[config.mk]
export PLATFORM = ihp-sg13g2
export DESIGN_NAME = fwd_ctrl
export DESIGN_NICKNAME = d
export VERILOG_FILES = /design/src/rtl/fwd_ctrl.sv
export SDC_FILE = /design/constraint.sdc
export NUM_CORES = 1
export LEC_CHECK = 0
export ABC_AREA = 1
export BUFFER_PORTS_ARGS = -buffer_cell sg13g2_buf_2
export CAP_MARGIN = 20
export CORE_ASPECT_RATIO = 0.9
export CORE_MARGIN = 22
export CORE_UTILIZATION = 35
export DETAILED_ROUTE_END_ITERATION = 7
export SLEW_MARGIN = 20
export SYNTH_ARGS = -nofsm -noshare
export SYNTH_HDL_FRONTEND = slang
export SYNTH_SLANG_ARGS = --single-unit
export TNS_END_PERCENT = 100
[constraint.sdc]
create_clock -name clk_i -period 1.8 [get_ports clk_i]
set_input_delay 0.27 -clock clk_i [delete_from_list [all_inputs] [get_ports clk_i]]
set_output_delay 0.27 -clock clk_i [all_outputs]
set_load 0.05 [all_outputs]
[src/rtl/fwd_ctrl.sv]
// fwd_ctrl: forwarding and hazard control for a 5-stage in-order pipeline.
// Keeps EX/MEM/WB shadow copies of issued instructions and derives
// operand forwarding selects, load-use stalls and a saturating stall count.
// Ports:
//   clk_i, rst_i (async, active-low)
//   id_valid_i, id_rs_i, id_rt_i, id_rd_i, id_regwrite_i, id_memread_i
//   id_mul_i (only with MULDIV_STALL_EN), flush_i
//   fw_a_o, fw_b_o (00 regfile, 01 WB, 10 EX/MEM), stall_o, stall_cnt_o
// Option: define MULDIV_STALL_EN to hold multiplies in EX for MUL_LAT cycles.
module fwd_ctrl #(
   parameter int MUL_LAT = 4
) (
   input  logic        clk_i,
   input  logic        rst_i,
   input  logic        id_valid_i,
   input  logic [4:0]  id_rs_i,
   input  logic [4:0]  id_rt_i,
   input  logic [4:0]  id_rd_i,
   input  logic        id_regwrite_i,
   input  logic        id_memread_i,
`ifdef MULDIV_STALL_EN
   input  logic        id_mul_i,
`endif
   input  logic        flush_i,
   output logic [1:0]  fw_a_o,
   output logic [1:0]  fw_b_o,
   output logic        stall_o,
   output logic [15:0] stall_cnt_o
);

   typedef struct packed {
      logic       v;
      logic [4:0] rs;
      logic [4:0] rt;
      logic [4:0] rd;
      logic       rw;
      logic       mr;
   } ent_t;

   ent_t        r_ex;
   ent_t        r_mem;
   ent_t        r_wb;
   ent_t        w_id;
   logic [15:0] r_stall_cnt;
   logic        w_busy;
   logic        w_lu;
   logic        w_stall;
   logic        w_adv;
   logic        w_unused;

   assign w_id = '{v: id_valid_i, rs: id_rs_i, rt: id_rt_i,
                   rd: id_rd_i, rw: id_regwrite_i, mr: id_memread_i};

`ifdef MULDIV_STALL_EN
   logic [3:0] r_mul_cnt;

   assign w_busy = (r_mul_cnt != 4'd0);

   // Counter is loaded as the multiply enters EX; EX is frozen until it
   // drains, giving MUL_LAT total EX cycles.
   always_ff @(posedge clk_i or negedge rst_i) begin
      if (!rst_i) begin
         r_mul_cnt <= 4'd0;
      end else if (w_busy) begin
         r_mul_cnt <= r_mul_cnt - 4'd1;
      end else if (w_adv && id_mul_i) begin
         r_mul_cnt <= 4'(MUL_LAT - 1);
      end
   end
`else
   assign w_busy = 1'b0;
`endif

   // Load in EX whose result an ID source needs: one bubble resolves it.
   assign w_lu = id_valid_i && r_ex.v && r_ex.mr && r_ex.rw &&
                 (r_ex.rd != 5'd0) &&
                 ((r_ex.rd == id_rs_i) || (r_ex.rd == id_rt_i));

   // A taken branch discards ID, so holding it would be pointless.
   assign w_stall = !flush_i && (w_lu || w_busy);
   assign w_adv   = id_valid_i && !w_stall && !flush_i && !w_busy;

   always_comb begin
      fw_a_o = 2'b00;
      fw_b_o = 2'b00;
      if (r_ex.v) begin
         if (r_mem.v && r_mem.rw && r_mem.rd != 5'd0 && r_mem.rd == r_ex.rs)
            fw_a_o = 2'b10;
         else if (r_wb.v && r_wb.rw && r_wb.rd != 5'd0 && r_wb.rd == r_ex.rs)
            fw_a_o = 2'b01;
         if (r_mem.v && r_mem.rw && r_mem.rd != 5'd0 && r_mem.rd == r_ex.rt)
            fw_b_o = 2'b10;
         else if (r_wb.v && r_wb.rw && r_wb.rd != 5'd0 && r_wb.rd == r_ex.rt)
            fw_b_o = 2'b01;
      end
   end

   always_ff @(posedge clk_i or negedge rst_i) begin
      if (!rst_i) begin
         r_ex        <= '0;
         r_mem       <= '0;
         r_wb        <= '0;
         r_stall_cnt <= 16'd0;
      end else begin
         r_wb  <= r_mem;
         r_mem <= w_busy ? '0 : r_ex;
         if (!w_busy)
            r_ex <= w_adv ? w_id : '0;
         if (w_stall && r_stall_cnt != 16'hFFFF)
            r_stall_cnt <= r_stall_cnt + 16'd1;
      end
   end

   assign stall_o     = w_stall;
   assign stall_cnt_o = r_stall_cnt;

   // Fields kept for completeness of the shadow entries but not consumed.
   assign w_unused = ^{r_mem.rs, r_mem.rt, r_mem.mr,
                       r_wb.rs, r_wb.rt, r_wb.mr, 32'(MUL_LAT)};

endmodule
# After elaboration in Yosys (flattened, before gate mapping)
# Index checks and enable logic that the tools add are counted.
totals:
  regBits: 48
  out_inout_bits: 21
  elab_cells: 51
  input_bits: 21
classes:
  add_sub_neg: 1
  n_eq_ne: 7
  n_mux: 7
  n_reduce_logical: 23
op_table:
  columns: ["op", "count"]
  rows:
  - ["equality test 5 bit", 6]
  - ["two-way mux 18 bit", 1]
  - ["logical AND 1 bit", 17]
  - ["adder 16 x 1 -> 16 bit, second input constant", 1]
  - ["inequality test 16 bit, second input constant", 1]
  - ["nonzero test 5 bit", 3]
  - ["two-way mux 2 bit", 4]
  - ["logical NOT 1 bit", 2]
  - ["two-way mux 1 bit", 2]
  - ["logical OR 1 bit", 1]

# Longest topological paths before layout
# Gate-level depths: netlist of the first run.
logic_depth:
  depth_word: 10
  depth_mapped: 11
  mapped_depth_nobuf: 10

# Worst setup path before layout of the first run
# No wires, ideal clock.
synth_path:
  kind: "reg-to-reg"
  start: "register r_stall_cnt[0] (netlist: stall_cnt_o[0])"
  end: "register r_stall_cnt[4] (netlist: stall_cnt_o[4])"
  path_stages_with_launch: 12
  setup_slack_ps: -93
  synth_period_minus_slack_ps: 1893
  t_arrival_ps: 1773
  setup_ps: 120
  cell_sequence: "dfrbpq_1 nand2_2 nor3_2 nand4_1 nor3_2 nand3_1 nor3_2 nand3_1 nand2_2 buf_8 nand2_2 nand2_1"
synth_between:
  elab_chain_cells: 2
synth_rtl:
  columns: ["element", "line", "text"]
  rows:
  - ["from (decl)", "44", "logic [15:0] r_stall_cnt;"]
  - ["from (signal assigned)", "110", "r_stall_cnt <= r_stall_cnt + 16'd1;"]
  - ["branches (longest 2 deep; another with adder 16 x 1 -> 16 bit)", null, null]
# Parallel ways; which one is timed is not known.
# A chain may end at the register's enable or synchronous reset.

# Worst setup path in the final report of the first run
layout_path:
  start: "register r_stall_cnt[0] (netlist: stall_cnt_o[0])"
  end: "register r_stall_cnt[3] (netlist: stall_cnt_o[3])"
# Same word-level chain as after synthesis.

==> results of run 1 <==
metal layers:
metal	track usage	part of all wire	up-vias	routed length (um)
Metal4	0	0	2	0
Metal2	0.111	0.57	653	3800
Metal3	0.0649	0.43	2	2900
Metal5	0	0.00075	-	5
Metal1	-	-	914	-
worst max-delay path by stage:
stage | from | to | depth (start not counted) | slack (ns)
2_1_floorplan | stall_cnt_o[0]$_DFFE_PN0P_ | stall_cnt_o[4]$_DFFE_PN0P_ | 11 | 0.008
3_3_place_gp | id_rt_i[1] | stall_cnt_o[3]$_DFFE_PN0P_ | 10 | 0.14
3_5_place_dp | id_rt_i[1] | stall_cnt_o[8]$_DFFE_PN0P_ | 10 | 0.12
4_1_cts | r_ex[3]$_DFF_PN0_ | stall_o | 6 | 0.09
5_1_grt | stall_cnt_o[0]$_DFFE_PN0P_ | stall_cnt_o[0]$_DFFE_PN0P_ | 11 | 0.02
6_report | stall_cnt_o[0]$_DFFE_PN0P_ | stall_cnt_o[3]$_DFFE_PN0P_ | 11 | 0.21
metrics by stage:
step / power (mW) / setup slack, ns / hold WS (ns)
after floorplan: 1.54 / 0.00821 / 0.193
after global placement: 1.58 / 0.143 / 0.197
after detailed placement: 1.59 / 0.125 / 0.199
after CTS: 2.02 / 0.0875 / 0.176
after global routing: 2.07 / 0.0161 / 0.155
final: 2.00 / 0.206 / 0.187
area by class of cell:
class                           instances  area [um2]  share of cell area
Multi-Input combinational cell        159        1640               0.343
Inverter                               14        76.2              0.0159
Timing Repair Buffer                   63         533               0.111
Sequential cell                        48        2360               0.493
Clock buffer                           15         174              0.0364
layout by cell type, fill, tap and decap left out:
cell type and instances:
dfrbpq_1 44, buf_2 42, buf_1 27, xor2_1 25, nor2b_1 25, nand2_1 23
nand3_1 17, nor2_1 15, inv_1 14, nand2_2 12, xnor2_1 10, buf_4 9
nor4_1 6, nor3_1 4, a21oi_1 4, nand4_1 4, dfrbpq_2 4, nor3_2 3
o21ai_1 3, nand3b_1 2, and2_1 2, or3_1 1, a22oi_1 1, nor2b_2 1
nand2b_1 1
critical path, cell delays in order (launching register included):
cell and delay [ns]:
dfrbpq_2 0.22, nand2_2 0.09, nor3_2 0.09, nand4_1 0.20
nor3_2 0.12, nand3_1 0.14, nor3_2 0.11, nand3_1 0.13
buf_1 0.14, buf_1 0.13, nand3_1 0.05, nand2_1 0.06
power breakdown:
part	internal [mW]	switching (mW)
Sequential	1.46	0.0158
Combinational	0.0481	0.0397
Clock	0.221	0.217
cells by family after synthesis:
logic type,share of synthesized area
AOI/OAI and AO/OA,0.0180
xor gates and xnor gates,0.123
buffers and inverters,0.0317
DFF,0.571
and+or+nand+nor,0.256
state kept, by name (all words and copies together) (netlist names):
register and count:
stall_cnt_o 16, r_wb 7, r_mem 7, r_ex 18
what timing repair did:
item                                   in CTS  in global routing
setup endpoints to repair                   0                  1
gates resized for setup                     0                  1
endpoints found under the hold margin       0                  0
==> results.sh, run 1 <==
export IMPL_antenna_left=0
export IMPL_ys_seq_area_frac=0.571
export IMPL_antenna_found_initial=0
export IMPL_num_tap_cells=0
export IMPL_cts_tree="built"
export IMPL_dp_cells=284
export IMPL_grt_max_degree=9
export IMPL_wl_per_cell_um=22.4
export IMPL_status="completed"
export IMPL_drive_gt1_frac=0.237
export IMPL_dr_pass1_iters=4
export IMPL_syn_area_per_cell_um2=18.2
export IMPL_finalCritPeriodShare=0.886
export IMPL_synth_distinct_cells=23
export IMPL_h_tree_depth=3
export IMPL_clock_sinks=48
export IMPL_synth_top_area_share=0.571
export IMPL_critPathArrivalTime_ns=1.71
export IMPL_slew_headroom=0.915
export IMPL_rsz0062_at_grt="no"
export IMPL_synth_area_leaders="dfrbpq_1 57%, xor2_1 8.8%, nor2b_1 5.7%, nand2_1 4.1%, nand3_1 3.7%"
export IMPL_synth_seq_cells=48
export IMPL_vias_per_cell=5.25
export IMPL_p_per_area_nw_per_um2=419
export IMPL_wl_um=6700
export IMPL_synth_commonest_cells="48 x dfrbpq_1, 26 x nor2b_1, 25 x xor2_1"
export IMPL_vias=1571
export IMPL_syn_inst=226
export IMPL_nNetsFinal=316
export IMPL_ys_warn_count=1
export IMPL_drc=0
export IMPL_max_freq_ghz=0.627
export IMPL_grt_pass1_vias=1709
export IMPL_grt_use_total=0.0426
export IMPL_ctsHoldBuffers=0
export IMPL_clockBufferDepth=2
export IMPL_synth_area_um2=4120
export IMPL_reg2reg_depth=11
export IMPL_fp_dieH_um=147
export IMPL_coreArea_um2=11700
export IMPL_syn2layout_area_growth_pct=16.1
export IMPL_cp_required_ns=1.91
export IMPL_final_setup_viol_count=0
export IMPL_worst_pin_slew_ns=0.213
export IMPL_worstPathMaxFanout=5
export IMPL_fin_util=0.410
export IMPL_place_congestion=0.512
export IMPL_fp_dieW_um=158
export IMPL_postPlaceCellArea_um2=4610
export IMPL_synth_net_count=247
export IMPL_io_pins=42
export IMPL_tns_ns=0
export IMPL_diodes=0
export IMPL_drv_slew=0
export IMPL_grt_ovfl_total=0
export IMPL_start_kind="flip-flop"
export IMPL_die_area_um2=23300
export IMPL_holdPathStages=2
export IMPL_timing_reg2reg_setup_slack_ns=0.21
export IMPL_criticalPathCategory="flip-flop to flip-flop"
export IMPL_vdd_ir_drop_worst_mv=2.77
export IMPL_r2r_start="stall_cnt_o[0]$_DFFE_PN0P_"
export IMPL_r2r_end="stall_cnt_o[3]$_DFFE_PN0P_"
export IMPL_hpwl_um=5470
export IMPL_power_leakage_nw=444
export IMPL_min_to="r_ex[0]$_DFF_PN0_"
export IMPL_hold_violations=0
export IMPL_postCtsSetupBuffers=0
export IMPL_portBuffers=41
export IMPL_yosysTopAreaCell="dfrbpq_1"
export IMPL_fillCellCount=758
export IMPL_drtIter0Drc=56
export IMPL_clkTransAtPathRegs_ns=0.05
export IMPL_post_route_cell_area_um2=4780
export IMPL_worstHoldStart="id_memread_i"
export IMPL_finalNonFillerCells=299
export IMPL_drv_fanout=0
export IMPL_grt_pass1_wl_um=11000
export IMPL_start_util=0.353
export IMPL_numCtsBuffers=9
export IMPL_timing_max_cap_violations=0
export IMPL_synth_top_flop_cell="dfrbpq_1"
export IMPL_period_needed_ns=1.59
export IMPL_clk_latency_ns=0.23
export IMPL_hp_class="primary input to flip-flop"
export IMPL_finClkSkew_ns=0.00490
export IMPL_rows=27
export IMPL_end_kind="flip-flop"
export IMPL_synth_most_common_cell="dfrbpq_1"
export IMPL_clock_tree_root_cell="buf_4"
(Power assumes the default switching activity.)
==> run 2: changes to the inputs <==
CTS_BUF_LIST = sg13g2_buf_8 sg13g2_buf_16   (was default)
==> run 2 against run 1 <==
Against the previous run: clock skew fell by 0.0015 ns; die area did not move; total power rose by 9.7%; global-route usage barely moved; flip-flop and latch count did not move; worst hold slack improved by 0.018 ns; worst setup slack improved by 0.0052 ns; critical path type is now flip-flop to primary output.
==> results.sh, run 2 (synthesis gave the netlist of run 1 again) <==
export IMPL_clk_latency_ns=0.17
export IMPL_die_area_um2=23300
export IMPL_cp_required_ns=1.53
export IMPL_power_leakage_nw=443
export IMPL_drive_gt1_frac=0.234
export IMPL_vias=1576
export IMPL_vias_per_cell=5.27
export IMPL_grt_pass1_wl_um=10900
export IMPL_diodes=0
export IMPL_worstHoldStart="r_mem[17]$_DFF_PN0_"
export IMPL_syn2layout_area_growth_pct=17.7
export IMPL_slew_headroom=0.880
export IMPL_grt_ovfl_total=0
export IMPL_clockBufferDepth=2
export IMPL_fp_dieH_um=147
export IMPL_cts_tree="built"
export IMPL_reg2reg_depth=11
export IMPL_drv_slew=0
export IMPL_dp_slack_ns=0.125
export IMPL_p_per_area_nw_per_um2=453
export IMPL_grt_max_degree=9
export IMPL_layout_commonest_cell="dfrbpq_1"
export IMPL_p_clk_frac=0.285
export IMPL_setup_ws_ns=0.211
export IMPL_r2r_end="stall_cnt_o[0]$_DFFE_PN0P_"
export IMPL_min_to="r_wb[17]$_DFF_PN0_"
export IMPL_hp_class="flip-flop to flip-flop"
export IMPL_r2r_start="stall_cnt_o[0]$_DFFE_PN0P_"
export IMPL_holdPathStages=0
export IMPL_rows=27
export IMPL_portBuffers=41
export IMPL_fillCellCount=753
export IMPL_dr_pass1_iters=6
export IMPL_antenna_found_initial=0
export IMPL_hold_violations=0
export IMPL_top_register="r_ex"
export IMPL_finalCritPeriodShare=0.883
export IMPL_start_util=0.353
export IMPL_fp_dieW_um=158
export IMPL_p_int_mw=1.89
export IMPL_place_congestion=0.512
export IMPL_worst_pin_slew_ns=0.300
export IMPL_period_needed_ns=1.59
export IMPL_finClkSkew_ns=0.00344
export IMPL_timing_max_cap_violations=0
export IMPL_numCtsBuffers=9
export IMPL_drc=0
export IMPL_io_pins=42
export IMPL_postCtsSetupBuffers=0
export IMPL_coreArea_um2=11700
export IMPL_clkTransAtPathRegs_ns=0.03
export IMPL_antenna_left=0
export IMPL_max_freq_ghz=0.629
export IMPL_worstPathMaxFanout=7
export IMPL_start_kind="flip-flop"
export IMPL_vdd_ir_drop_worst_mv=3.74
export IMPL_clock_tree_root_cell="buf_8"
export IMPL_multi_input_area_um2=1640
export IMPL_num_tap_cells=0
export IMPL_clock_sinks=48
export IMPL_drtIter0Drc=64
export IMPL_timing_reg2reg_setup_slack_ns=0.22
export IMPL_end_kind="primary output"
export IMPL_wl_um=6680
export IMPL_drv_fanout=0
export IMPL_regArea_um2=2360
export IMPL_grt_pass1_vias=1702
export IMPL_p_sw_frac=0.139
export IMPL_hpwl_um=5470
export IMPL_h_tree_depth=3
export IMPL_grt_use_total=0.0422
export IMPL_p_sw_mw=0.305
export IMPL_wl_per_cell_um=22.3
export IMPL_criticalPathCategory="flip-flop to primary output"
export IMPL_cts_repair_resized=0
export IMPL_status="completed"
export IMPL_tns_ns=0
export IMPL_pwr_share_comb=0.040
export IMPL_nNetsFinal=316
export IMPL_p_seq_frac=0.675
export IMPL_largest_register_ffs=18
export IMPL_rsz0062_at_grt="no"
export IMPL_final_cell_mix="44 x dfrbpq_1, 42 x buf_2, 26 x nor2b_1, 25 x xor2_1, 23 x nand2_1"
export IMPL_critPathArrivalTime_ns=1.32
export IMPL_final_setup_viol_count=0
export IMPL_ctsHoldBuffers=0
## run 2: worst max-delay path, stage by stage, from the launching register on
cell,delay (ns)
dfrbpq_1,0.22
xnor2_1,0.11
nand2_1,0.06
nor4_1,0.14
a22oi_1,0.11
nor2b_1,0.27
buf_2,0.23
## run 2: worst max-delay path by stage
stage / start / to / slack, ns
global placement: id_rt_i[1] / stall_cnt_o[3]$_DFFE_PN0P_ / 0.14
floorplan: stall_cnt_o[0]$_DFFE_PN0P_ / stall_cnt_o[4]$_DFFE_PN0P_ / 0.008
detailed placement: id_rt_i[1] / stall_cnt_o[8]$_DFFE_PN0P_ / 0.12
CTS: r_ex[3]$_DFF_PN0_ / stall_o / 0.15
finish: r_ex[3]$_DFF_PN0_ / stall_o / 0.21
global route: stall_cnt_o[0]$_DFFE_PN0P_ / stall_cnt_o[0]$_DFFE_PN0P_ / 0.02
## run 2: final cells by class
| cell class | instances | share of cell area |
|---|---|---|
| clock inverters | 6 | 0.00673 |
| flip-flops and latches | 48 | 0.486 |
| multi-input cells | 159 | 0.338 |
| repair buffers | 63 | 0.110 |
| clock buffers | 9 | 0.0438 |
| inverters | 14 | 0.0157 |
## run 2: metrics by stage
| stage | hold WS (ns) | util | power, mW | cells | cell area, um2 |
|---|---|---|---|---|---|
| floorplan | 0.193 | - | 1.54 | 226 | 4130 |
| CTS | 0.207 | 0.416 | 2.22 | 299 | 4850 |
| detailed placement | 0.199 | 0.395 | 1.59 | 284 | 4610 |
| global route | 0.216 | 0.416 | 2.26 | 299 | 4850 |
| finish | 0.204 | 0.416 | 2.20 | 299 | 4850 |
| global placement | 0.197 | 0.395 | 1.58 | 284 | 4610 |
## run 2: power groups by stage
stage | sequential, mW | clock [mW] | combinational (mW)
after floorplan | 1.49 | 0 | 0.0482
after global placement | 1.50 | 0 | 0.0870
after detailed placement | 1.50 | 0 | 0.0883
after CTS | 1.48 | 0.647 | 0.0887
after global routing | 1.49 | 0.678 | 0.0962
final | 1.48 | 0.627 | 0.0877
## run 2: routing by layer
metal   GRT usage  wire length (um)  up-vias
Metal1          -                 -      914
Metal2      0.109              3760      655
Metal3     0.0647              2890        7
Metal4          0                23        0
Metal5          0                 0        -
==> run 3: changes to the inputs <==
CAP_MARGIN = 0   (was 20)
clock period = 1.7 ns   (was 1.8 ns; I/O delays follow)
==> run 3 against run 2 <==
Against the previous run: clock skew is 0.0015 ns lower; critical endpoint unchanged; non-clock buffer count is 7 higher; largest cell class unchanged; combinational power is 7.3% higher; worst hold slack better by 0.0061 ns; die area stayed put; utilization is 0.64 points higher; critical path depth is 1 higher; register-to-register slack hardly changed; total power is 6.6% higher; worst setup slack worse by 0.045 ns; sequential power is 6% higher; count of clock-buffer cells in the layout stayed put.
==> results.sh, run 3 (synthesis gave the netlist of run 1 again) <==
export IMPL_status="completed"
export IMPL_hold_violations=0
export IMPL_clock_tree_root_cell="buf_8"
export IMPL_clockBufferDepth=2
export IMPL_rsz0062_at_grt="no"
export IMPL_hpwl_um=5430
export IMPL_p_per_area_nw_per_um2=476
export IMPL_power_leakage_nw=443
export IMPL_layout_commonest_cell="buf_2"
export IMPL_end_kind="primary output"
export IMPL_start_kind="flip-flop"
export IMPL_critPathArrivalTime_ns=1.28
export IMPL_final_setup_viol_count=0
export IMPL_final_cell_mix="46 x buf_2, 44 x dfrbpq_1, 25 x xor2_1, 25 x nor2b_1"
export IMPL_clkTransAtPathRegs_ns=0.03
export IMPL_antenna_left=0
export IMPL_clk_latency_ns=0.17
export IMPL_cp_required_ns=1.44
export IMPL_portBuffers=41
export IMPL_largest_register_ffs=18
export IMPL_fp_dieW_um=158
export IMPL_drv_slew=0
export IMPL_dp_slack_ns=0.164
export IMPL_clock_sinks=48
export IMPL_setup_ws_ns=0.166
export IMPL_numCtsBuffers=9
export IMPL_grt_pass1_wl_um=11000
export IMPL_drc=0
export IMPL_drive_gt1_frac=0.248
export IMPL_vias=1660
export IMPL_vias_per_cell=5.41
export IMPL_fin_util=0.423
export IMPL_h_tree_depth=3
export IMPL_wl_um=6850
export IMPL_max_freq_ghz=0.652
export IMPL_drv_fanout=0
export IMPL_dp_cells=284
export IMPL_finClkSkew_ns=0.00194
export IMPL_coreArea_um2=11700
export IMPL_grt_max_degree=9
export IMPL_syn2layout_area_growth_pct=19.6
export IMPL_cts_tree="built"
export IMPL_worstPathMaxFanout=6
export IMPL_diodes=0
export IMPL_grt_pass1_vias=1770
export IMPL_p_total_mw=2.34
export IMPL_die_area_um2=23300
export IMPL_place_congestion=0.518
export IMPL_post_route_cell_area_um2=4930
export IMPL_period_needed_ns=1.53
export IMPL_drtIter0Drc=79
export IMPL_timing_reg2reg_setup_slack_ns=0.22
export IMPL_nNetsFinal=323
export IMPL_slew_headroom=0.904
export IMPL_start_util=0.353
export IMPL_tns_ns=0
export IMPL_num_tap_cells=0
export IMPL_fin_hold_ws_ns=0.211
export IMPL_vdd_ir_drop_worst_mv=4.28
export IMPL_grt_use_total=0.0426
export IMPL_criticalPathCategory="flip-flop to primary output"
export IMPL_finalNonFillerCells=307
export IMPL_wl_per_cell_um=22.3
export IMPL_fp_dieH_um=147
export IMPL_top_register="r_ex"
export IMPL_postPlaceCellArea_um2=4620
export IMPL_dr_pass1_iters=4
export IMPL_finalCritPeriodShare=0.902
export IMPL_rows=27
export IMPL_fillCellCount=736
export IMPL_worst_pin_slew_ns=0.239
export IMPL_timing_max_cap_violations=0
export IMPL_grt_ovfl_total=0
export IMPL_antenna_found_initial=0
export IMPL_hp_class="flip-flop to flip-flop"
export IMPL_io_pins=42
-- run 3: cell types whose count changed in the layout (fill, tap and decap cells not counted), sizes merged --
cell  delta
inv      +1
buf      +7
-- run 3: layout make-up --
type	instances	area, um2	area share
Sequential cell	48	2360	0.479
Multi-Input combinational cell	159	1640	0.333
Clock inverter	7	38.1	0.00773
Timing Repair Buffer	70	599	0.122
Clock buffer	9	212	0.0431
Inverter	14	76.2	0.0155
-- run 3: worst paths after layout --
| kind | from | end | depth (start not counted) |
|---|---|---|---|
| max in group asynchronous | rst_i | r_wb[17]$_DFF_PN0_ | 3 |
| hold / removal | r_mem[1]$_DFF_PN0_ | r_wb[1]$_DFF_PN0_ | 0 |
| min in group asynchronous | rst_i | stall_cnt_o[14]$_DFFE_PN0P_ | 1 |
| setup / recovery | r_ex[3]$_DFF_PN0_ | stall_o | 7 |
| hold reg to reg | r_mem[1]$_DFF_PN0_ | r_wb[1]$_DFF_PN0_ | 0 |
| setup reg to reg | stall_cnt_o[0]$_DFFE_PN0P_ | stall_cnt_o[7]$_DFFE_PN0P_ | 11 |
-- run 3: power breakdown --
group / internal, mW / switching, mW / total (mW)
sequential: 1.55 / 0.0172 / 1.57
clock: 0.402 / 0.278 / 0.680
combinational: 0.0512 / 0.0428 / 0.0941
-- run 3: per-layer routing --
layer,GRT usage,wire length (um)
Metal5,0,0
Metal4,0,32
Metal3,0.0672,3070
Metal2,0.107,3740
-- run 3: what timing repair did --
| item | CTS | global route |
|---|---|---|
| gates resized for setup | 0 | 2 |
| hold buffers | 0 | 0 |
| setup endpoints to repair | 0 | 11 |
| setup buffers | 0 | 7 |
-- run 3: critical path, stage by stage, from the launching register on --
cell and delay [ns]:
dfrbpq_1 0.23, xnor2_1 0.11, nand2_1 0.06, nor4_1 0.15, a22oi_1 0.10, nor2b_2 0.15, buf_2 0.14, buf_2 0.15
